<file path="config.mk">
export PLATFORM = asap7
export DESIGN_NAME = gb_instr_issuer
export DESIGN_NICKNAME = d
export VERILOG_FILES = /design/src/rtl/gb_instr_issuer.sv
export SDC_FILE = /design/constraint.sdc
export NUM_CORES = 1
export LEC_CHECK = 0
export BUFFER_PORTS_ARGS = -buffer_cell BUFx2_ASAP7_75t_R
export CORE_ASPECT_RATIO = 1.2
export CORE_MARGIN = 1.5
export CORE_UTILIZATION = 30
export CORNER = BC
export CTS_CLUSTER_DIAMETER = 40
export DETAILED_ROUTE_END_ITERATION = 7
export GPL_ROUTABILITY_DRIVEN = 0
export PLACE_DENSITY = 0.55
export SETUP_SLACK_MARGIN = 30.0
export SYNTH_ARGS = -nofsm -noshare
export SYNTH_HDL_FRONTEND = slang
export SYNTH_SLANG_ARGS = --single-unit
</file>
<file path="constraint.sdc">
# times in ps, capacitances in fF
create_clock -name clock -period 240 [get_ports clock]
set_input_delay 12 -clock clock [delete_from_list [all_inputs] [get_ports clock]]
set_output_delay 12 -clock clock [all_outputs]
set_load 1 [all_outputs]
</file>
<file path="src/rtl/gb_instr_issuer.sv">
// Instruction issue stage feeding gbprocessor: buffers opcode/operand pairs in a
// small FIFO and issues each as a one-cycle valid pulse, spaced by GAP idle cycles.
module gb_instr_issuer #(
  parameter int DEPTH = 8,
  parameter int GAP   = 1
) (
  input  logic                   clock,
  input  logic                   reset,
  input  logic [7:0]             in_instruction,
  input  logic [7:0]             in_data,
  input  logic                   in_valid,
  output logic                   in_ready,
  input  logic                   flush,
  output logic [7:0]             instruction,
  output logic [7:0]             data_out,
  output logic                   valid,
  output logic [$clog2(DEPTH):0] count,
  output logic [15:0]            issued
);

  // state | meaning
  // IDLE  | nothing in flight; issue the FIFO head as soon as one exists
  // ISSUE | valid is high for this single cycle
  // WAIT  | enforced idle gap, gap_cnt counts down to 1

  localparam int AW = $clog2(DEPTH);
  localparam logic [3:0] GAP_LD = 4'(GAP);

  typedef enum logic [1:0] {IDLE, ISSUE, WAIT} state_t;

  state_t      state, state_next;
  logic [7:0]  mem_instr [DEPTH];
  logic [7:0]  mem_data  [DEPTH];
  logic [AW:0] wr_ptr, rd_ptr;
  logic [3:0]  gap_cnt;
  logic        full, empty, push, pop, load_gap;

  assign empty    = (wr_ptr == rd_ptr);
  assign full     = (wr_ptr[AW] != rd_ptr[AW]) && (wr_ptr[AW-1:0] == rd_ptr[AW-1:0]);
  assign in_ready = !full && !reset && !flush;
  assign push     = in_valid && in_ready;
  assign count    = wr_ptr - rd_ptr;

  always_comb begin
    state_next = state;
    pop        = 1'b0;
    load_gap   = 1'b0;
    case (state)
      IDLE: begin
        if (!empty) begin
          pop        = 1'b1;
          state_next = ISSUE;
        end
      end
      ISSUE: begin
        if (GAP == 0) begin
          if (!empty) pop = 1'b1;
          else        state_next = IDLE;
        end else begin
          load_gap   = 1'b1;
          state_next = WAIT;
        end
      end
      WAIT: begin
        // last gap cycle issues directly, so exactly GAP low cycles sit between pulses
        if (gap_cnt <= 4'd1) begin
          if (!empty) begin
            pop        = 1'b1;
            state_next = ISSUE;
          end else begin
            state_next = IDLE;
          end
        end
      end
      default: state_next = IDLE;
    endcase
  end

  always_ff @(posedge clock) begin
    if (push) begin
      mem_instr[wr_ptr[AW-1:0]] <= in_instruction;
      mem_data[wr_ptr[AW-1:0]]  <= in_data;
    end
  end

  always_ff @(posedge clock) begin
    if (reset) begin
      state       <= IDLE;
      wr_ptr      <= '0;
      rd_ptr      <= '0;
      gap_cnt     <= '0;
      valid       <= 1'b0;
      instruction <= '0;
      data_out    <= '0;
      issued      <= '0;
    end else if (flush) begin
      state       <= IDLE;
      wr_ptr      <= '0;
      rd_ptr      <= '0;
      gap_cnt     <= '0;
      valid       <= 1'b0;
      instruction <= '0;
      data_out    <= '0;
    end else begin
      state <= state_next;
      valid <= pop;
      if (push) wr_ptr <= wr_ptr + 1'b1;
      if (pop) begin
        rd_ptr      <= rd_ptr + 1'b1;
        instruction <= mem_instr[rd_ptr[AW-1:0]];
        data_out    <= mem_data[rd_ptr[AW-1:0]];
        issued      <= issued + 16'd1;
      end
      if (load_gap)           gap_cnt <= GAP_LD;
      else if (state == WAIT) gap_cnt <= gap_cnt - 4'd1;
    end
  end

endmodule

</file>
==> summary.md, run 1 <==
| Metric | Value |
|---|---|
| Synth Warn # | `1` |
| Core area | `391 µm²` |
| Starting Density | `30.3%` |
| DR pass1 iterations | `4` |
| Row Count | `80` |
| Die area | `523 µm²` |
| Worst relative slew slack | `72.0%` |
| Ys async rst share | `0%` |
| Cell area after synthesis | `118 µm²` |
| Leak | `114 nW` |
| CTS root buf | `BUFx8` |
| Fill count | `1898` |
| Status | `finished, final reports clean` |
| First-pass GRT wire length | `3990 µm` |
| Synth Flop Type | `DFFHQNx1` |
| Final ANT Viol Nets | `0` |
| Critical-path cell list | `BUFx3, AND2x4, FAx1, FAx1, INVx1, BUFx3` |
| Syn Nets | `942` |
| Syn Inst Count | `920` |
| Routed WL | `2880 µm` |
| CTS tree | `built` |
| DP Area | `125 µm²` |
| Total Nets Final | `1088` |
| PD cells | `18600 nW/µm²` |
| # diodes | `0` |
| Worst Skew | `4.86 ps` |
| Worst-path fanout max | `2` |
| Max VDD drop | `0.00655 V` |
| Port buffer count | `57` |
| Max Cap Viol | `0` |
| Remaining Overflow, GRT | `0` |
| Inserted Clock Buffers | `17` |
| Worst Hold Endpoint | `mem_data[3][4]` |
| Critical path data arrival time | `216 ps` |
| Reg area | `51.1 µm²` |
| Most common cell after layout, fill and taps aside | `DFFHQNx1` |
| Commonest cells after routing, fill and taps aside | `DFFHQNx1 (173), NAND2x1 (114), BUFx2 (114)` |
| Largest net degree at the start of global routing | `74` |
| Number of top-level pins | `58` |
| Routed WL per cell | `2.33 µm` |
| Synth cell types | `32` |
| Htree depth | `4` |
| Max Root-Sink Buffers | `2` |
| Setup TNS | `0 ps` |
| Critical R2R Launch | `rd_ptr[0]` |
| Hold_ws | `1.07 ps` |
| CP max-delay cell | `FAx1` |
| Area contributors post-synth | `DFFHQNx1 (43%), NAND2x1 (9.5%), OA211x2 (6.5%)` |
| DR vias/cell | `6.77` |
| WHS Path Cells | `4` |
| Fin crit period | `228 ps` |
| RSZ-0062 raised after global routing | `true` |
| Die W | `21.1 µm` |
| Synth top area share | `43.2%` |
| Worst Hold Launch | `in_data[4]` |
| Clk Latency, worst-skew pair | `61 ps` |
| Worst reg2reg path depth | `9` |
| Fmax | `4.39 GHz` |
| Area occupied by multi-input gates | `60.7 µm²` |
| Worst r2r dst | `mem_data[2][1]` |
| Clock tree sinks | `175` |
| R2R setup slack | `17 ps` |
| Vias in the first global route | `7283` |
| Fin crit share | `95.0%` |
| Share of layout cells above drive strength 1 | `44.6%` |
| Final instance area | `149 µm²` |
| Reg clk slew, reported paths | `11 ps` |
| Sequential area share after synthesis | `43.2%` |
| Measured slew at the worst slew-check pin | `89.6 ps` |
| DP HPWL | `1700 µm` |
| Crit-path max cell delay | `40 ps` |
| Final Setup Violations | `0` |
| Post-synthesis register bit count | `175` |
| Synth area leader | `DFFHQNx1` |
| Final hold vios | `0` |
| DRT iter0 DRCs | `140` |
| Critical Path RT | `228 ps` |
| Syn avg cell area | `0.129 µm²` |
| Global-route usage over all layers | `6.07%` |
| Worst Setup Start Kind | `flip-flop` |
| Residual DRC count | `0` |
| Hold crit path type | `in2reg` |
| Total vias in the final route | `8382` |
| CP Capture Type | `primary output` |
| Max Slew Vio Count | `0` |
| Die height | `24.7 µm` |
| Setup CP Type | `reg2out` |
| Area Growth Syn to Fin | `25.6%` |
| Design Power | `2.77 mW` |
==> final cells by class <==
type | count | area share (%)
clock buffer | 25 | 4.62
clock inverter | 6 | 0.344
inverter | 111 | 3.33
multi-input combinational | 562 | 40.8
sequential | 175 | 34.4
tap | 160 | 3.14
timing repair buffer | 199 | 13.4
==> cells in the mapped netlist (all sizes together) (6+ instances only) <==
cell	instances
AO21	83
NOR2	85
INV	111
AND4	8
OAI21	14
OA21	41
BUF	72
DFFHQN	175
XOR2	6
OA211	66
OR5	22
OR4	22
AND2	18
AND3	34
OR3	8
XNOR2	15
NAND2	128
==> how the worst max path moves through the flow <==
stage,from,endpoint,slack [ps],depth (start not counted)
final,wr_ptr[0],count[2],12,6
after CTS,wr_ptr[0],count[2],10,6
after floorplan,issued[0],issued[15],23,6
after detailed placement,issued[2],issued[15],19,5
after global routing,wr_ptr[0],count[2],4,6
after global placement,issued[2],issued[15],19,5
==> layer usage <==
layer / share of wire (%) / wire length (µm) / global-route usage [%] / vias up
M3: 49 / 1420 / 11.8 / 315
M2: 43 / 1230 / 14.6 / 4708
M6: 0 / 0 / 0 / 0
M7: 0 / 0 / 0 / -
M4: 6.4 / 183 / 1.87 / 38
M1: - / - / - / 3321
M5: 1.6 / 45 / 1.36 / 0
==> state kept, by name (all words and copies together) (netlist names) <==
signal and count:
wr_ptr 4, state 2, data_out 8, gap_cnt 4
issued 16, instruction 8, mem_instr 64, valid 1
mem_data 64, rd_ptr 4
==> power breakdown <==
part | switching (mW) | internal (mW)
combinational | 0.100 | 0.144
clock | 0.479 | 0.825
sequential | 0.0487 | 1.17
total | 0.628 | 2.14
==> worst max-delay path, delay by kind of cell, from the launching register on <==
family / cells / cell delay [ps]
AND/OR/NAND/NOR: 1 / 14
buffers and inverters: 3 / 43
flip-flops: 1 / 39
adder cells (fa/ha/maj): 2 / 59
==> timing repair <==
item / CTS / global route
pin swaps: 12 / 22
setup buffers: 16 / 11
endpoints found under the setup margin: 55 / 149
gates cloned: 3 / 17
gates resized for setup: 38 / 142
hold buffers: 54 / 0
endpoints found under the hold margin: 140 / 0
==> cells by family (layout without fill, tap and decap cells) <==
group	count (synthesis)	after routing	synth area share, %
simple gates	332	332	25.9
compound gates	207	207	17.9
buf+inv	183	341	9.89
flops	175	175	43.2
xor+xnor	21	21	2.87
fa+ha+maj	2	2	0.345
==> metrics by stage <==
stage	std cells	setup WS, ps	utilization (%)
6_report	1238	12.1	38.0
5_1_grt	1238	4.25	38.0
4_1_cts	1210	10.4	35.6
3_5_place_dp	1106	18.8	31.9
3_3_place_gp	1106	19.4	31.9
2_1_floorplan	920	23.4	-
(Power assumes the default switching activity.)
==> inputs of run 2 (changes only) <==
Settings changed: CORE_ASPECT_RATIO 1.2 to 0.8, CORE_UTILIZATION 30 to 55, PLACE_DENSITY 0.55 to 0.83.
==> run 2 against run 1 <==
The flow now finishes with violations (setup timing). Count of clock-buffer cells in the layout increased by 1. Routed wire length is 4.1% lower. Register-to-register slack worse by 23 ps. Worst setup slack got worse by 18 ps. Combinational power shrank 3%. Via count grew 4.7%. Largest cell class unchanged.
==> summary.md, run 2 (same netlist as run 1, synthesis figures left out) <==
| Metric | Value |
|---|---|
| Largest net degree at the start of global routing | `83 (+12%)` |
| Port buffer count | `57 (unchanged)` |
| Critical-path cell list | `BUFx3, BUFx6f, XNOR2x1, INVx2, OR4x2, BUFx3, BUFx6f, AND4x2, BUFx6f, NOR2x1, AO21x1` |
| Setup ws final | `-5.71 ps (-17.8 ps)` |
| Setup CP Type | `reg2reg` |
| Die area | `312 µm² (-40%)` |
| DRT iter0 DRCs | `215 (+54%)` |
| Highest layer used for signal routing | `M5` |
| Worst reg2reg path depth | `11 (+2)` |
| WHS Path Cells | `4 (unchanged)` |
| Worst Skew | `4.18 ps (-0.685 ps)` |
| Starting Density | `55.8% (+25 points)` |
| Hold crit path type | `in2reg` |
| Failing checks | `setup timing` |
| Worst Hold Launch | `reset` |
| Remaining Overflow, GRT | `0 (unchanged)` |
| Hold_ws | `3.32 ps (+2.25 ps)` |
| Leak | `108 nW (-5.7%)` |
| Fin crit period | `246 ps (+17.8 ps)` |
| Fmax | `4.07 GHz (-7.2%)` |
| Clk Latency, worst-skew pair | `64 ps (+3 ps)` |
| Reg clk slew, reported paths | `14 ps (+4 ps)` |
| CTS root buf | `BUFx4` |
| PD cells | `17700 nW/µm² (-5.3%)` |
| # diodes | `0 (unchanged)` |
| Core area | `212 µm² (-46%)` |
| Max VDD drop | `0.00914 V (+39%)` |
| Worst path buffer plus inverter count | `6 (+3)` |
| Most common cell after layout, fill and taps aside | `DFFHQNx1` |
| Die height | `16.1 µm (-35%)` |
| Vias in the first global route | `7435 (+2.1%)` |
| Total vias in the final route | `8778 (+4.7%)` |
| CP delay by family, top | `buffers and inverters` |
| Max Root-Sink Buffers | `2 (unchanged)` |
| Area Growth Syn to Fin | `20.6%` |
| DR vias/cell | `7.55 (+11%)` |
| Max Cap Viol | `0 (unchanged)` |
| Worst relative slew slack | `72.6% (+0.63 points)` |
| Measured slew at the worst slew-check pin | `87.6 ps (-2.01 ps)` |
| Routed WL per cell | `2.37 µm (+2.1%)` |
| R2R setup slack | `-6 ps (-23 ps)` |
| Routed WL | `2760 µm (-4.1%)` |
| Worst Setup Start Kind | `flip-flop` |
| Global-route usage over all layers | `9.35% (+3.3 points)` |
| Final Setup Violations | `53 (+53)` |
| CP max-delay cell | `DFFHQNx2` |
| Worst Hold Endpoint | `issued[4]` |
| Max Slew Vio Count | `0 (unchanged)` |
| Worst r2r dst | `mem_instr[0][4]` |
| Layout Utilization | `67.3% (+29 points)` |
| Routed M2 length | `978 µm (-20%)` |
| Critical R2R Launch | `rd_ptr[0]` |
| M4 wire len | `402 µm (+120%)` |
| M3 WL post-DR | `1320 µm (-7.2%)` |
| Final instance area | `143 µm² (-4.0%)` |
| Critical Path RT | `295 ps (+67 ps)` |
| Row Count | `48 (-40%)` |
| Critical path data arrival time | `301 ps (+85 ps)` |
| Status | `complete, but fails checks` |
| Final ANT Viol Nets | `0 (unchanged)` |
| Die W | `19.4 µm (-8.2%)` |
| Clock tree sinks | `175 (unchanged)` |
| Htree depth | `4 (unchanged)` |
| Crit-path max cell delay | `44 ps (+5 ps)` |
| DP Area | `123 µm² (-1.6%)` |
| RSZ-0062 raised after global routing | `true` |
| Residual DRC count | `0 (unchanged)` |
| Number of top-level pins | `58 (unchanged)` |
| First-pass GRT wire length | `3820 µm (-4.3%)` |
| Worst-path fanout max | `16 (+14)` |
| CP Capture Type | `flip-flop` |
| Share of layout cells above drive strength 1 | `41.7% (-2.9 points)` |
| DP HPWL | `1550 µm (-8.9%)` |
| Crit path top cell by count | `BUFx6f` |
| Fin crit share | `102% (+7.4 points)` |
| DR pass1 iterations | `4 (unchanged)` |
| Total Nets Final | `1076 (-1.1%)` |
| Inserted Clock Buffers | `17 (unchanged)` |
| CTS tree | `built` |
| Commonest cells after routing, fill and taps aside | `DFFHQNx1 (172), BUFx2 (115), NAND2x1 (110)` |
| Final hold vios | `0 (unchanged)` |
## run 2: stage by stage
step           total power, mW  setup TNS, ps  setup slack [ps]  std cells
3_5_place_dp              1.43              0              19.9       1042
5_1_grt                   2.56           -253             -7.50       1163
3_3_place_gp              1.43              0              21.5       1042
2_1_floorplan             1.40              0              23.4        920
6_report                  2.52          -91.7             -5.71       1163
4_1_cts                   2.49          -3.36             -1.92       1143
## run 2: cell type report
class / instances / area (µm²)
Clock buffer: 26 / 5.21
Clock inverter: 6 / 1.06
Fill cell: 916 / 69.4
Inverter: 111 / 4.93
Multi-Input combinational cell: 562 / 59.2
Sequential cell: 175 / 51.1
Tap cell: 96 / 2.80
Timing Repair Buffer: 187 / 18.4
## run 2: report_power, final
| group | switching, mW | internal (mW) |
|---|---|---|
| Combinational | 0.101 | 0.135 |
| Clock | 0.447 | 0.621 |
| Sequential | 0.0447 | 1.17 |
## run 2: what timing repair did
action,CTS,global route
setup buffers,11,6
endpoints found under the hold margin,144,1
gates resized for setup,46,99
setup endpoints to repair,101,153
hold buffers,56,1
pin swaps,32,33
cloned,2,13
## run 2: worst max-delay path by stage
stage	start	end	slack, ps	depth (start not counted)
3_3_place_gp	rd_ptr[1]	mem_instr[0][6]	21	6
6_report	rd_ptr[0]	mem_instr[0][4]	-6	11
4_1_cts	rd_ptr[0]	count[3]	-2	7
2_1_floorplan	issued[0]	issued[15]	23	6
3_5_place_dp	rd_ptr[1]	mem_instr[4][6]	20	6
5_1_grt	rd_ptr[0]	mem_instr[0][6]	-7	11
## run 2: worst reg2reg max path, stage by stage, from the launching register on
cell and delay (ps):
DFFHQNx2 44, BUFx3 16, BUFx6f 12, XNOR2x1 20, INVx2 10, OR4x2 33
BUFx3 16, BUFx6f 15, AND4x2 22, BUFx6f 18, NOR2x1 20, AO21x1 13
## run 2: per-layer routing
layer | track usage (%) | vias to the layer above
M1 | - | 3298
M2 | 23.2 | 4686
M3 | 17.8 | 712
M4 | 2.59 | 82
M5 | 1.87 | 0
M6 | 0 | 0
M7 | 0 | -
==> inputs of run 3 (changes only) <==
Settings changed: MAX_ROUTING_LAYER from default to M5.
==> run 3 against run 2 <==
The flow now finishes without violations. Critical path depth down 4. Critical path type is now reg2out. Fmax up 2.5%. Sequential power about the same. Clock skew up 0.23 ps. Worst setup slack better by 6.0 ps. Design area up 3.6%. Global-route usage up 3.9 points. Largest power group unchanged.
==> summary.md, run 3 (same netlist as run 1, synthesis figures left out) <==
| Metric | Value |
|---|---|
| Worst Hold Endpoint | `issued[2]` |
| Switching Power | `0.615 mW (+3.7%)` |
| Setup ws final | `0.311 ps (+6.02 ps)` |
| DP HPWL | `1540 µm (-0.36%)` |
| CTS root buf | `BUFx4` |
| Fmax | `4.17 GHz (+2.5%)` |
| Largest net degree at the start of global routing | `32 (-61%)` |
| Layout Utilization | `69.7% (+2.4 points)` |
| Worst r2r dst | `mem_data[0][2]` |
| Flop pwr share | `48.2% (about the same)` |
| Critical path data arrival time | `228 ps (-73 ps)` |
| Worst Setup Start Kind | `flip-flop` |
| Final hold vios | `0 (unchanged)` |
| # diodes | `0 (unchanged)` |
| Max Slew Vio Count | `0 (unchanged)` |
| Gate power share | `10.0% (+0.6 points)` |
| Critical R2R Launch | `rd_ptr[0]` |
| Hold_ws | `4.61 ps (+1.29 ps)` |
| Worst reg2reg path depth | `10 (-1)` |
| Leak | `117 nW (+8.4%)` |
| PD cells | `17100 nW/µm² (-3.0%)` |
| Total Nets Final | `1092 (+1.5%)` |
| Vias in the first global route | `7791 (+4.8%)` |
| Measured slew at the worst slew-check pin | `84.5 ps (-3.10 ps)` |
| Fin crit share | `99.9% (-2.5 points)` |
| DR pass1 iterations | `4 (unchanged)` |
| Most common cell after layout, fill and taps aside | `DFFHQNx1` |
| Share of layout cells above drive strength 1 | `46.8% (+5.1 points)` |
| Die area | `312 µm² (unchanged)` |
| Global-route usage over all layers | `13.3% (+3.9 points)` |
| Fin crit period | `240 ps (-6.02 ps)` |
| Die W | `19.4 µm (unchanged)` |
| Total vias in the final route | `9084 (+3.5%)` |
| Max Cap Viol | `0 (unchanged)` |
| Area Growth Syn to Fin | `25.0%` |
| Placed cell count | `1040 (-0.19%)` |
| Max Root-Sink Buffers | `2 (unchanged)` |
| CP Capture Type | `primary output` |
| Clk Latency, worst-skew pair | `64 ps (about the same)` |
| Reg clk slew, reported paths | `13 ps (about the same)` |
| Worst Skew | `4.40 ps (+0.227 ps)` |
| Number of top-level pins | `58 (unchanged)` |
| R2R setup slack | `2 ps (+8 ps)` |
| Commonest cells after routing, fill and taps aside | `DFFHQNx1 (172), BUFx2 (115), INVx1 (108)` |
| RSZ-0062 raised after global routing | `true` |
| Non-filler cells in the finished layout | `1179 (+1.4%)` |
| Htree depth | `4 (unchanged)` |
| Worst-path fanout max | `3 (-13)` |
| Final Setup Violations | `0 (-100%)` |
| Starting Density | `55.8% (unchanged)` |
| Worst relative slew slack | `73.6% (+0.97 points)` |
| Clock tree sinks | `175 (unchanged)` |
| Routed WL | `2990 µm (+8.4%)` |
| Core area | `212 µm² (unchanged)` |
| Status | `finished, final reports clean` |
| DRT iter0 DRCs | `223 (+3.7%)` |
| First-pass GRT wire length | `4130 µm (+8.0%)` |
| Residual DRC count | `0 (unchanged)` |
| Row Count | `48 (unchanged)` |
| Inserted Clock Buffers | `17 (unchanged)` |
| Die height | `16.1 µm (unchanged)` |
| Sw Share | `24.3% (+0.72 points)` |
| Pre-CTS setup slack | `15.0 ps (-4.91 ps)` |
| CTS tree | `built` |
| Critical Path RT | `228 ps (-67 ps)` |
| WHS Path Cells | `4 (unchanged)` |
| Routed WL per cell | `2.54 µm (+6.9%)` |
| Remaining Overflow, GRT | `0 (unchanged)` |
| Final ANT Viol Nets | `0 (unchanged)` |
| Worst Hold Launch | `reset` |
| Pint | `1.92 mW (-0.37%)` |
| Hold crit path type | `in2reg` |
| Setup CP Type | `reg2out` |
| DR vias/cell | `7.70 (+2.1%)` |
| Clk pwr share | `41.9% (-0.5 points)` |
| Port buffer count | `57 (unchanged)` |
| Max VDD drop | `0.0115 V (+25%)` |
[run 3: cell count changes in the layout (fill, tap and decap cells not counted), moves of 3 or more]
cell	previous run	this run
NAND2x2	18	34
NAND2x1	110	94
BUFx12f	9	16
BUFx3	31	39
NOR2x2	39	70
BUFx4f	7	3
NOR2x1	46	15
INVx5	3	6
[run 3: stage by stage]
stage               power (mW)  TNS [ps]  area, µm²
finish                    2.53         0        148
global route              2.57     -18.7        148
CTS                       2.49     -4.75        142
detailed placement        1.43         0        123
global placement          1.43         0        123
floorplan                 1.40         0        119
[run 3: final cells by class]
type / count / area, µm²
Timing Repair Buffer: 203 / 21.1
Tap cell: 96 / 2.80
Fill cell: 856 / 64.2
Sequential cell: 175 / 51.1
Clock buffer: 25 / 5.00
Inverter: 111 / 4.94
Multi-Input combinational cell: 562 / 61.9
Clock inverter: 7 / 0.948
[run 3: power groups by stage]
| stage | clock, mW | combinational [mW] | sequential (mW) |
|---|---|---|---|
| final | 1.06 | 0.252 | 1.22 |
| after global routing | 1.09 | 0.261 | 1.22 |
| after CTS | 1.05 | 0.229 | 1.21 |
| after detailed placement | 0 | 0.187 | 1.24 |
| after global placement | 0 | 0.185 | 1.24 |
| after floorplan | 0 | 0.161 | 1.24 |
[run 3: worst max path at each step]
stage                     startpoint             end  slack, ps  cells after the start
after floorplan            issued[0]      issued[15]         23                      6
after global placement     rd_ptr[2]  instruction[7]         19                      6
after detailed placement   rd_ptr[1]     data_out[0]         15                      6
after CTS                  rd_ptr[0]        count[3]         -3                      7
after global routing       rd_ptr[0]        count[2]         -7                      7
final                      rd_ptr[0]        in_ready        0.3                      7
[run 3: layer usage]
metal | GRT usage (%) | vias up | wire length, µm
M7 | - | - | 0
M2 | 24.9 | 4897 | 1020
M1 | - | 3328 | -
M4 | 2.13 | 73 | 426
M6 | - | 0 | 0
M5 | 2.03 | 0 | 76
M3 | 20.5 | 786 | 1470
[run 3: critical path: stages, from the launching register on]
cell and delay (ps):
DFFHQNx2 47, BUFx3 17, BUFx6f 12, XNOR2x1 18, INVx2 8, OR4x2 32
AND2x4 17, BUFx6f 12
[run 3: what timing repair did]
action                                  in CTS  in global routing
hold buffers                                57                  0
endpoints found under the hold margin      144                  0
cloned                                      15                  6
resized for setup                          130                 74
pin swaps                                   54                 49
setup buffers                               14                 15
endpoints found under the setup margin     110                161
